==> src/rtl/mux_n_reg_if.sv <==
// ---------------------------------------------------------------------------
// mux_n_reg_if
//   Bundles the control, data and status signals of mux_n_reg so the mux
//   and its driver connect through a single port.
//
//   Parameters
//     WIDTH  data width of each input and of data_out
//     N_IN   number of data inputs; SEL_W = $clog2(N_IN)
//
//   Signals (direction seen from the mux, i.e. the slave modport)
//     sel_load    in   load sel_in into the selector register
//     sel_in      in   new selector value (SEL_W bits)
//     scan_en     in   advance the selector by one, wrapping at N_IN-1
//     data_in     in   packed inputs, input i = data_in[i*WIDTH +: WIDTH]
//     out_en      in   capture the selected input into data_out
//     data_out    out  registered mux output
//     data_valid  out  one-cycle strobe after each capture
//     sel_cur     out  current selector register value
//     sel_err     out  out-of-range load flag (only with MUXN_SEL_ERR_EN)
//
//   Optional feature macro: MUXN_SEL_ERR_EN
// ---------------------------------------------------------------------------
interface mux_n_reg_if #(
  parameter int WIDTH = 32,
  parameter int N_IN  = 5
);
  localparam int SEL_W = $clog2(N_IN);

  logic                  sel_load;
  logic [SEL_W-1:0]      sel_in;
  logic                  scan_en;
  logic [N_IN*WIDTH-1:0] data_in;
  logic                  out_en;
  logic [WIDTH-1:0]      data_out;
  logic                  data_valid;
  logic [SEL_W-1:0]      sel_cur;
`ifdef MUXN_SEL_ERR_EN
  logic                  sel_err;
`endif

  // Driver side: produces control and data, observes the registered outputs.
  modport master (
    output sel_load, sel_in, scan_en, data_in, out_en,
    input  data_out, data_valid, sel_cur
`ifdef MUXN_SEL_ERR_EN
    , input sel_err
`endif
  );

  // Mux side.
  modport slave (
    input  sel_load, sel_in, scan_en, data_in, out_en,
    output data_out, data_valid, sel_cur
`ifdef MUXN_SEL_ERR_EN
    , output sel_err
`endif
  );
endinterface : mux_n_reg_if

==> src/rtl/mux_n_reg.sv <==
// ---------------------------------------------------------------------------
// mux_n_reg
//   Registered N-input datapath multiplexer with a registered selector.
//   The selector is either loaded directly or auto-advanced in scan mode.
//   A capture always uses the selector value held before the capturing
//   edge, so control can pick a source one state ahead of the capture.
//
//   Parameters
//     WIDTH  data width (>=1)
//     N_IN   number of inputs (>=2); SEL_W = $clog2(N_IN) is derived
//
//   Ports
//     clk      rising-edge clock
//     reset    asynchronous, active-low reset
//     mux_if   mux_n_reg_if.slave: sel_load, sel_in, scan_en, data_in,
//              out_en in; data_out, data_valid, sel_cur (and sel_err) out
//
//   Optional feature macro: MUXN_SEL_ERR_EN
//     defined   : out-of-range loads keep the selector and pulse sel_err
//     undefined : out-of-range loads fall back to input 0, no sel_err
// ---------------------------------------------------------------------------
module mux_n_reg #(
  parameter int WIDTH = 32,
  parameter int N_IN  = 5
) (
  input logic        clk,
  input logic        reset,
  mux_n_reg_if.slave mux_if
);

  localparam int               SEL_W    = $clog2(N_IN);
  localparam logic [SEL_W-1:0] SEL_LAST = SEL_W'(N_IN - 1);
  // One extra bit so the range compare also works when N_IN == 2**SEL_W.
  localparam logic [SEL_W:0]   N_IN_EXT = (SEL_W + 1)'(N_IN);

  logic [SEL_W-1:0] sel_q,   sel_d;
  logic [WIDTH-1:0] data_q,  data_d;
  logic             valid_q, valid_d;
`ifdef MUXN_SEL_ERR_EN
  logic             err_q,   err_d;
`endif

  // Unpacked view of the packed input bus.
  logic [WIDTH-1:0] src [N_IN];

  for (genvar g = 0; g < N_IN; g++) begin : g_src
    assign src[g] = mux_if.data_in[g*WIDTH +: WIDTH];
  end

  logic             sel_in_ok;
  logic [SEL_W-1:0] sel_scan;

  assign sel_in_ok = ({1'b0, mux_if.sel_in} < N_IN_EXT);
  // Explicit wrap: for non-power-of-2 N_IN the unused codes are never reached.
  assign sel_scan  = (sel_q == SEL_LAST) ? '0 : sel_q + 1'b1;

  // Selector next state: load has priority over scan, otherwise hold.
  always_comb begin
    // NOTE: every variable gets a default first so no path leaves it
    // unassigned, which would otherwise infer a latch.
    sel_d = sel_q;
`ifdef MUXN_SEL_ERR_EN
    err_d = 1'b0;
`endif
    if (mux_if.sel_load) begin
      if (sel_in_ok) begin
        sel_d = mux_if.sel_in;
      end else begin
`ifdef MUXN_SEL_ERR_EN
        err_d = 1'b1;
`else
        sel_d = '0;
`endif
      end
    end else if (mux_if.scan_en) begin
      sel_d = sel_scan;
    end
  end

  // Output register next state: reads sel_q (the pre-edge selector), so a
  // same-edge load or scan never affects the value being captured.
  always_comb begin
    data_d  = data_q;
    valid_d = mux_if.out_en;
    if (mux_if.out_en) begin
      data_d = src[sel_q];
    end
  end

  always_ff @(posedge clk or negedge reset) begin
    if (!reset) begin
      sel_q   <= '0;
      data_q  <= '0;
      valid_q <= 1'b0;
`ifdef MUXN_SEL_ERR_EN
      err_q   <= 1'b0;
`endif
    end else begin
      // NOTE: non-blocking assignments so every register samples the
      // pre-edge values of the others regardless of statement order.
      sel_q   <= sel_d;
      data_q  <= data_d;
      valid_q <= valid_d;
`ifdef MUXN_SEL_ERR_EN
      err_q   <= err_d;
`endif
    end
  end

  // All outputs come straight from registers.
  assign mux_if.data_out   = data_q;
  assign mux_if.data_valid = valid_q;
  assign mux_if.sel_cur    = sel_q;
`ifdef MUXN_SEL_ERR_EN
  assign mux_if.sel_err    = err_q;
`endif

endmodule : mux_n_reg

==> src/flat_wrapper.sv <==
// flat-port wrapper written by rule: the top's interface ports become plain ports
module mux_n_reg_flat 
#(
  parameter int WIDTH = 32,
  parameter int N_IN  = 5
)
  (clk, reset, mux_if_sel_load, mux_if_sel_in, mux_if_scan_en, mux_if_data_in, mux_if_out_en, mux_if_data_out, mux_if_data_valid, mux_if_sel_cur);
  mux_n_reg_if #(.WIDTH(WIDTH), .N_IN(N_IN)) mux_if_i ();
  input logic clk;
  input logic reset;
  input wire logic [$bits(mux_if_i.sel_load)-1:0] mux_if_sel_load;
  input wire logic [$bits(mux_if_i.sel_in)-1:0] mux_if_sel_in;
  input wire logic [$bits(mux_if_i.scan_en)-1:0] mux_if_scan_en;
  input wire logic [$bits(mux_if_i.data_in)-1:0] mux_if_data_in;
  input wire logic [$bits(mux_if_i.out_en)-1:0] mux_if_out_en;
  output wire logic [$bits(mux_if_i.data_out)-1:0] mux_if_data_out;
  output wire logic [$bits(mux_if_i.data_valid)-1:0] mux_if_data_valid;
  output wire logic [$bits(mux_if_i.sel_cur)-1:0] mux_if_sel_cur;
  assign mux_if_i.sel_load = mux_if_sel_load;
  assign mux_if_i.sel_in = mux_if_sel_in;
  assign mux_if_i.scan_en = mux_if_scan_en;
  assign mux_if_i.data_in = mux_if_data_in;
  assign mux_if_i.out_en = mux_if_out_en;
  assign mux_if_data_out = mux_if_i.data_out;
  assign mux_if_data_valid = mux_if_i.data_valid;
  assign mux_if_sel_cur = mux_if_i.sel_cur;
  mux_n_reg #(.WIDTH(WIDTH), .N_IN(N_IN)) u_core (.clk(clk), .reset(reset), .mux_if(mux_if_i));
endmodule
==> config.mk <==
export PLATFORM = asap7
export DESIGN_NAME = mux_n_reg_flat
export DESIGN_NICKNAME = d
export VERILOG_FILES = /design/src/rtl/mux_n_reg_if.sv /design/src/rtl/mux_n_reg.sv /design/src/flat_wrapper.sv
export SDC_FILE = /design/constraint.sdc
export NUM_CORES = 1
export LEC_CHECK = 0
export ABC_AREA = 1
export BUFFER_PORTS_ARGS = -buffer_cell BUFx2_ASAP7_75t_R
export CORE_MARGIN = 1
export CORE_UTILIZATION = 50
export CORNER = WC
export CTS_CLUSTER_DIAMETER = 25
export CTS_CLUSTER_SIZE = 12
export DETAILED_ROUTE_END_ITERATION = 10
export GPL_TIMING_DRIVEN = 0
export PLACE_DENSITY = 0.84
export REMOVE_ABC_BUFFERS = 1
export SYNTH_ARGS = -nofsm -noshare
export SYNTH_HDL_FRONTEND = slang
export SYNTH_SLANG_ARGS = --single-unit
==> constraint.sdc <==
# times in ps, capacitances in fF
create_clock -name clk -period 815 [get_ports clk]
set_input_delay 81.5 -clock clk [delete_from_list [all_inputs] [get_ports clk]]
set_output_delay 81.5 -clock clk [all_outputs]
set_load 10 [all_outputs]
==> impl_metrics.yaml, run 1 <==
timing:
  setup_viol: 0
  fin_tns_setup_ps: 0
  drv_slew: 0
  period_share: 0.669
  fin_skew_ps: 4.72
  fmax_mhz: 1830
  hold-worst-slack_ps: 32.8
  finalHoldViolCount: 0
  period_minus_slack_ps: 545
  rsz0062_at_grt: "false"
  slew_headroom: 0.0770
  worst_slew_pin_slew_ps: 295
  layout_setup_ws_ps: 270
synthesis:
  synthTopCellsByCount: "NOR2x1 (136), OAI21x1 (97), AOI21x1 (66)"
  yosys_register_bits: 36
  synth_area_um2: 57.5
  yosysTopAreaCellShare: 0.237
  yosysMostFrequentCell: "NOR2x1"
  synth_area_leaders: "DFFASRHQNx1 (24%), NOR2x1 (21%), OAI21x1 (20%)"
  netlist_instances: 456
  yosysWarnings: 1
  async_flop_share: 1.00
  synth_area_per_cell_um2: 0.126
  synth_largest_area_cell: "DFFASRHQNx1"
  synth_cell_types: 24
  seq_area_frac_synth: 0.237
  synth_flop_cell: "DFFASRHQNx1"
global_route:
  grt_overflow: 0
  grt_max_degree: 37
  grt_util_all_layers: 0.104
  grt_pass1_vias: 4981
  grt_pass1_wl_um: 2240
floorplanning:
  die_y_um: 12.7
  die_x_um: 12.7
  start_util: 0.511
  fp.dieArea_um2: 162
  fp-row-count: 39
  core_area_um2: 113
  io_pins: 204
routing:
  drc_errors: 0
  wirelength_um: 1370
  avgRoutedWirePerCell_um: 1.77
  via_per_inst: 6.18
  wl_m2_um: 453
  wl_m4_um: 175
  ant_nets: 0
  wl_m3_um: 627
  first_pass_iters: 2
  drtIter0Drc: 40
  vias: 4767
critical_path:
  cp_top_family: "buffers and inverters"
  path_buf_inv: 5
  critPathMaxStageDelay_ps: 142
  end_kind: "primary output"
  worstPathMaxFanout: 33
  critical_path.most_common_cell: "BUFx6f"
  start_kind: "flip-flop"
  critPathSlowestCell: "DFFASRHQNx1"
  path_class: "flip-flop to primary output"
  crit_required_ps: 734
  critical_path.cell_chain: "BUFx6f > BUFx6f > INVx6 > BUFx24 > BUFx2"
  critPathArrivalTime_ps: 464
power:
  p_leak_uw: 0.766
  p_switching_uw: 116
  combPwrFrac: 0.662
  clkPwrFrac: 0.113
  seqPwrFrac: 0.225
  swShare: 0.500
  p_per_area_mw_per_mm2: 3030
  vdd_ir_drop_max_uv: 1390
  p_int_uw: 115
clock_tree:
  cts_setup_buffers: 0
  insertion_delay_ps: 78
  clock-sinks: 36
  cts_resized: 0
  tritoncts: "done"
  htree_num_levels: 2
  ctsRootBufferMaster: "BUFx4"
  cts_buffers: 5
  clk_path_buf_depth: 2
  cts_hold_buf: 0
  clk_pin_slew_ps: 32
cells_and_area:
  final_nets: 861
  fill_cells: 584
  synthToLayoutAreaGrowth_pct: 33.1
  fin_area_um2: 76.5
  n_antenna_cell: 0
  drive_above_1_share: 0.398
placement:
  numPortBuffers: 203
  pre_cts_slack_ps: 339
  post_dp_cell_area_um2: 75.7
  detailed_place_hpwl_um: 1150
  gp_congestion: 0.537
run:
  cap_violations: 0
outcome:
  status: "complete, no violations"
worst_hold_path:
  hp-class: "primary input to flip-flop"
## registers in the layout, indices dropped and copies added (netlist names)
name and count:
u_core.mux_if.data_out 32, u_core.mux_if.sel_cur 3, u_core.mux_if.data_valid 1
## worst paths after layout
check                                                            start                                endpoint  slack (ps)  cells past startpoint
worst max-delay path              u_core.mux_if.sel_cur[0]$_DFFE_PN0P_                       mux_if_sel_cur[0]         270                      5
worst min-delay path                               mux_if_data_in[156]  u_core.mux_if.data_out[28]$_DFFE_PN0P_          33                      3
min in group asynchronous                                        reset  u_core.mux_if.data_out[18]$_DFFE_PN0P_          46                      1
worst max register to register    u_core.mux_if.sel_cur[2]$_DFFE_PN0P_  u_core.mux_if.data_out[11]$_DFFE_PN0P_         360                      6
worst min register to register  u_core.mux_if.data_out[28]$_DFFE_PN0P_  u_core.mux_if.data_out[28]$_DFFE_PN0P_          99                      3
max in group asynchronous                                        reset   u_core.mux_if.data_out[8]$_DFFE_PN0P_         710                      1
## power by group through the flow
| stage | combinational (uW) | clock, uW | sequential, uW |
|---|---|---|---|
| final | 154 | 26.2 | 52.1 |
| after global routing | 161 | 28.0 | 52.5 |
| after CTS | 155 | 27.0 | 52.2 |
| after detailed placement | 154 | 0 | 53.2 |
| after global placement | 147 | 0 | 63.6 |
| after floorplan | 114 | 0 | 61.7 |
## cell type report
| class | count | area [um^2] | area share |
|---|---|---|---|
| Tie cell | 36 | 1.57 | 0.0206 |
| Sequential cell | 36 | 13.6 | 0.178 |
| Timing Repair Buffer | 232 | 19.8 | 0.259 |
| Multi-Input combinational cell | 341 | 36.5 | 0.477 |
| Inverter | 41 | 1.98 | 0.0259 |
| Tap cell | 78 | 2.27 | 0.0297 |
| Clock buffer | 7 | 0.787 | 0.0103 |
## logic make-up after synthesis
family                 count (synthesis)  share of synthesized area
AND/OR/NAND/NOR                      173                      0.295
AO/OA/AOI/OAI                        167                      0.337
buffers and inverters                 78                      0.127
flip-flops                            36                      0.237
XOR/XNOR                               1                    0.00279
other                                  1                   0.000761
## cells in the final DEF (no fill, tap or decap)
cell           n
BUFx2        204
NOR2x1       136
OAI21x1       97
AOI21x1       66
INVx1         37
DFFASRHQNx1   36
TIEHIx1       36
NOR2x2        27
BUFx6f        25
NAND2x1        5
BUFx4          5
AO21x1         3
NAND2x2        2
BUFx10         2
BUFx24         2
INVx4          1
INVx6          1
INVx5          1
AND3x4         1
INVx2          1
OR3x1          1
XNOR2x2        1
AND2x2         1
OA21x2         1
BUFx12f        1
## per-layer routing
layer | GRT usage | share of wire | vias up
M1 | - | - | 1894
M2 | 0.214 | 0.33 | 2440
M3 | 0.208 | 0.46 | 322
M4 | 0.0420 | 0.13 | 109
M5 | 0.0484 | 0.081 | 2
M6 | 0 | 0 | 0
M7 | 0 | 0 | -
## worst register-to-register path, stage delays in order, from the launching register on
cell	delay, ps
DFFASRHQNx1	148
BUFx6f	59
BUFx6f	39
INVx4	16
AND3x4	91
AOI21x1	46
AOI21x1	24
## per-stage QoR
| step | power (uW) | std cells | util |
|---|---|---|---|
| CTS | 234 | 771 | 0.680 |
| finish | 232 | 771 | 0.680 |
| detailed placement | 208 | 764 | 0.673 |
| global route | 241 | 771 | 0.680 |
| floorplan | 176 | 454 | - |
| global placement | 211 | 735 | 0.628 |
Power figures use the tool's default switching activity.
==> run 2, diff against run 1 <==
==> constraint.sdc (replaced) <==
# times in ps, capacitances in fF
create_clock -name clk -period 520 [get_ports clk]
set_input_delay 52 -clock clk [delete_from_list [all_inputs] [get_ports clk]]
set_output_delay 52 -clock clk [all_outputs]
set_load 10 [all_outputs]
==> impl_metrics.yaml, run 2 (synthesis results as in run 1) <==
routing:
  via_per_inst: 6.19
  drc_errors: 0
  vias: 4780
  avgRoutedWirePerCell_um: 1.77
  wirelength_um: 1370
  drtIter0Drc: 43
  ant_nets: 0
  first_pass_iters: 2
critical_path:
  rr_worst_depth: 6
  cp.depth: 3
  crit_required_ps: 468
  end_kind: "primary output"
  r2r_start: "u_core.mux_if.sel_cur[2]$_DFFE_PN0P_"
  regToRegSetupSlack_ps: 65
  critPathSlowestCell: "DFFASRHQNx1"
  worstPathMaxFanout: 33
  crit_end: "mux_if_sel_cur[1]"
  critPathArrivalTime_ps: 433
  path_buf_inv: 3
  crit_start: "u_core.mux_if.sel_cur[1]$_DFFE_PN0P_"
  r2r_end: "u_core.mux_if.data_out[11]$_DFFE_PN0P_"
  start_kind: "flip-flop"
  critical_path.cell_chain: "BUFx6f > INVx5 > BUFx2"
  cp_top_family: "buffers and inverters"
  critPathMaxStageDelay_ps: 140
  path_class: "flip-flop to primary output"
floorplanning:
  die_x_um: 12.7
  fp.dieArea_um2: 162
  fp-row-count: 39
  start_util: 0.511
  core_area_um2: 113
  die_y_um: 12.7
  io_pins: 204
placement:
  numPortBuffers: 203
  detailed_place_hpwl_um: 1150
  gp_congestion: 0.537
  post_dp_cell_area_um2: 75.7
clock_tree:
  cts_resized: 0
  clk_path_buf_depth: 2
  clock-sinks: 36
  cts_hold_buf: 0
  insertion_delay_ps: 78
  ctsRootBufferMaster: "BUFx4"
  tritoncts: "done"
  htree_num_levels: 2
  clk_pin_slew_ps: 32
  cts_buffers: 5
global_route:
  grt_pass1_wl_um: 2240
  grt_max_degree: 37
  grt_pass1_vias: 4981
  grt_util_all_layers: 0.104
  grt_overflow: 0
cells_and_area:
  fin_area_um2: 76.6
  n_antenna_cell: 0
  drive_above_1_share: 0.399
  largest_register_ffs: 32
  final_nets: 862
  synthToLayoutAreaGrowth_pct: 33.2
  fill_cells: 585
  mostFrequentLayoutCells: "BUFx2 (205), NOR2x1 (136), OAI21x1 (97)"
  final_common_cell: "BUFx2"
power:
  p_leak_uw: 0.767
  total_power_uw: 363
  clkPwrFrac: 0.113
  p_int_uw: 181
  swShare: 0.500
  p_per_area_mw_per_mm2: 4740
  combPwrFrac: 0.664
  seqPwrFrac: 0.223
  vdd_ir_drop_max_uv: 2180
  p_switching_uw: 182
timing:
  period_minus_slack_ps: 485
  finalHoldViolCount: 0
  fmax_mhz: 2060
  fin_skew_ps: 4.74
  period_share: 0.933
  rsz0062_at_grt: "false"
  drv_slew: 0
  fin_tns_setup_ps: 0
  setup_viol: 0
  worst_slew_pin_slew_ps: 292
  slew_headroom: 0.0861
outcome:
  status: "complete, no violations"
run:
  cap_violations: 0
worst_hold_path:
  hp-class: "primary input to flip-flop"
-- run 2: cell types whose count changed in the layout (fill, tap and decap cells not counted) --
cell,previous run,this run
BUFx2,204,205
-- run 2: repair_timing --
action                     4_1_cts  5_1_grt
hold endpoints to repair         0        0
setup buffers                    0        1
setup endpoints to repair        0        1
-- run 2: layout make-up --
type | count | area, um^2 | share of cell area
Inverter | 41 | 1.98 | 0.0259
Sequential cell | 36 | 13.6 | 0.178
Timing Repair Buffer | 233 | 19.9 | 0.259
Multi-Input combinational cell | 341 | 36.5 | 0.476
Clock buffer | 7 | 0.787 | 0.0103
Tap cell | 78 | 2.27 | 0.0297
Tie cell | 36 | 1.57 | 0.0206
-- run 2: worst min path at each step --
stage | to | from | cells after the start
after floorplan | u_core.mux_if.data_out[0]$_DFFE_PN0P_ | reset | 0
after CTS | u_core.mux_if.data_out[14]$_DFFE_PN0P_ | mux_if_data_in[142] | 3
after global routing | u_core.mux_if.data_out[13]$_DFFE_PN0P_ | mux_if_data_in[141] | 3
final | u_core.mux_if.data_out[28]$_DFFE_PN0P_ | mux_if_data_in[156] | 3
after detailed placement | u_core.mux_if.data_out[8]$_DFFE_PN0P_ | mux_if_data_in[136] | 3
after global placement | u_core.mux_if.data_out[20]$_DFFE_PN0P_ | mux_if_data_in[148] | 3
-- run 2: worst reg2reg max path: stages (launching register included) --
cell and delay [ps]:
DFFASRHQNx1 148, BUFx6f 59, BUFx6f 39, INVx4 16, AND3x4 91, AOI21x1 47, AOI21x1 23
-- run 2: metrics by stage --
| stage | hold slack (ps) | setup slack, ps | std cells | util |
|---|---|---|---|---|
| global placement | 90.9 | -855 | 735 | 0.628 |
| floorplan | 23.8 | -702 | 454 | - |
| detailed placement | 91.9 | 71.3 | 764 | 0.673 |
| global route | 0.558 | 20.0 | 772 | 0.680 |
| CTS | 2.15 | 16.6 | 771 | 0.680 |
| finish | 3.46 | 34.9 | 772 | 0.680 |
-- run 2: power by group through the flow --
stage               sequential (uW)  combinational, uW  clock (uW)
floorplan                      96.7                178           0
global placement               99.7                231           0
detailed placement             83.3                242           0
CTS                            81.8                242        42.3
global route                   81.6                252        43.8
finish                         81.0                241        41.0
-- run 2: layer usage --
metal / global-route usage / vias up / wire, um
M7: 0 / - / 0
M6: 0 / 0 / 0
M5: 0.0484 / 2 / 111
M4: 0.0420 / 109 / 177
M3: 0.208 / 328 / 625
M2: 0.214 / 2445 / 452
M1: - / 1896 / -
==> run 3, diff against run 2 <==
--- a/config.mk
+++ b/config.mk
@@ -7,6 +7,7 @@
 export LEC_CHECK = 0
 export ABC_AREA = 1
 export BUFFER_PORTS_ARGS = -buffer_cell BUFx2_ASAP7_75t_R
+export CORE_ASPECT_RATIO = 1.25
 export CORE_MARGIN = 1
 export CORE_UTILIZATION = 50
 export CORNER = WC
==> impl_metrics.yaml, run 3 (synthesis results as in run 1) <==
outcome:
  status: "complete, no violations"
clock_tree:
  htree_num_levels: 2
  clock-sinks: 36
  insertion_delay_ps: 78
  tritoncts: "done"
  cts_resized: 0
  clk_path_buf_depth: 2
  ctsRootBufferMaster: "BUFx4"
  clk_pin_slew_ps: 32
  cts_buffers: 5
critical_path:
  rr_worst_depth: 8
  path_buf_inv: 3
  regToRegSetupSlack_ps: 72
  end_kind: "primary output"
  r2r_start: "u_core.mux_if.sel_cur[0]$_DFFE_PN0P_"
  cp_top_family: "buffers and inverters"
  critPathSlowestCell: "DFFASRHQNx1"
  critical_path.cell_chain: "BUFx6f > INVx5 > BUFx2"
  critPathMaxStageDelay_ps: 116
  path_class: "flip-flop to primary output"
  crit_required_ps: 468
  start_kind: "flip-flop"
  critPathArrivalTime_ps: 402
  r2r_end: "u_core.mux_if.data_out[12]$_DFFE_PN0P_"
  worstPathMaxFanout: 33
power:
  vdd_ir_drop_max_uv: 1840
  p_per_area_mw_per_mm2: 4720
  total_power_uw: 362
  p_leak_uw: 0.760
placement:
  detailed_place_hpwl_um: 1170
  numPortBuffers: 203
  pre_cts_slack_ps: 24.6
  gp_congestion: 0.541
cells_and_area:
  synthToLayoutAreaGrowth_pct: 33.6
  final_common_cell: "BUFx2"
  fill_cells: 626
  final_nets: 866
  n_antenna_cell: 0
  seq_area_um2: 13.6
  mostFrequentLayoutCells: "BUFx2 (213), NOR2x1 (136), OAI21x1 (97)"
  multi_input_area_um2: 36.5
  largest_register_ffs: 32
  drive_above_1_share: 0.403
floorplanning:
  fp-row-count: 44
  die_x_um: 11.6
  die_y_um: 14.0
  start_util: 0.506
  fp.dieArea_um2: 162
  core_area_um2: 114
  io_pins: 204
timing:
  drv_slew: 0
  fmax_mhz: 2200
  layout_setup_ws_ps: 66.2
  period_minus_slack_ps: 454
  rsz0062_at_grt: "false"
  finalHoldViolCount: 0
  worst_slew_pin_slew_ps: 299
  setup_viol: 0
  period_share: 0.873
  slew_headroom: 0.0646
  fin_skew_ps: 3.81
  fin_tns_setup_ps: 0
worst_hold_path:
  hp-class: "primary input to flip-flop"
  min_from: "mux_if_data_in[130]"
  min_to: "u_core.mux_if.data_out[2]$_DFFE_PN0P_"
  hold_depth: 3
routing:
  vias: 4828
  wirelength_um: 1380
  ant_nets: 0
  wl_m3_um: 683
  first_pass_iters: 2
  via_per_inst: 6.13
  drtIter0Drc: 42
  wl_m4_um: 143
  drc_errors: 0
  wl_m2_um: 449
  avgRoutedWirePerCell_um: 1.76
global_route:
  grt_max_degree: 37
  grt_pass1_wl_um: 2240
  grt_overflow: 0
  grt_util_all_layers: 0.106
  grt_pass1_vias: 5033
run:
  cap_violations: 0
-- run 3: what timing repair did --
item	CTS	global route
hold buffers	0	5
endpoints found under the hold margin	0	5
setup buffers	0	3
endpoints found under the setup margin	0	6
-- run 3: worst min-delay path, delay by kind of cell --
family | cells | cell delay [ps]
AO/OA/AOI/OAI | 2 | 32
buffers and inverters | 1 | 24
-- run 3: cell type report --
cell class,count,area share
multi-input cells,341,0.475
repair buffers,237,0.257
flip-flops and latches,36,0.178
well taps,88,0.0334
inverters,41,0.0258
tie cells,36,0.0205
clock buffers,8,0.0108
-- run 3: routing by layer --
metal,vias up,GRT usage,share of wire
M7,-,0,0
M6,0,0,0
M5,0,0.0451,0.076
M4,121,0.0402,0.10
M3,340,0.221,0.49
M2,2462,0.208,0.32
M1,1905,-,-
-- run 3: where the power goes --
group / internal [uW] / switching [uW]
Combinational: 82.0 / 157
Sequential: 75.8 / 4.88
Clock: 21.5 / 20.0
-- run 3: how the worst max path moves through the flow --
stage | depth (start not counted) | from | slack [ps] | endpoint
floorplan | 5 | u_core.mux_if.sel_cur[0]$_DFFE_PN0P_ | -702 | u_core.mux_if.sel_cur[2]$_DFFE_PN0P_
global placement | 2 | u_core.mux_if.sel_cur[0]$_DFFE_PN0P_ | -843 | mux_if_sel_cur[0]
detailed placement | 8 | u_core.mux_if.sel_cur[0]$_DFFE_PN0P_ | 25 | u_core.mux_if.data_out[12]$_DFFE_PN0P_
CTS | 4 | u_core.mux_if.sel_cur[0]$_DFFE_PN0P_ | 5 | mux_if_sel_cur[0]
global route | 3 | u_core.mux_if.sel_cur[1]$_DFFE_PN0P_ | 51 | mux_if_sel_cur[1]
finish | 3 | u_core.mux_if.sel_cur[1]$_DFFE_PN0P_ | 66 | mux_if_sel_cur[1]
-- run 3: through the flow --
step,hold WS (ps),area (um^2),utilization,instances
after floorplan,23.8,53.6,-,454
after global placement,90.8,71.0,0.625,745
after detailed placement,92.1,75.4,0.664,771
after CTS,1.28,76.2,0.671,779
after global routing,0.146,76.8,0.676,787
final,3.31,76.8,0.676,787
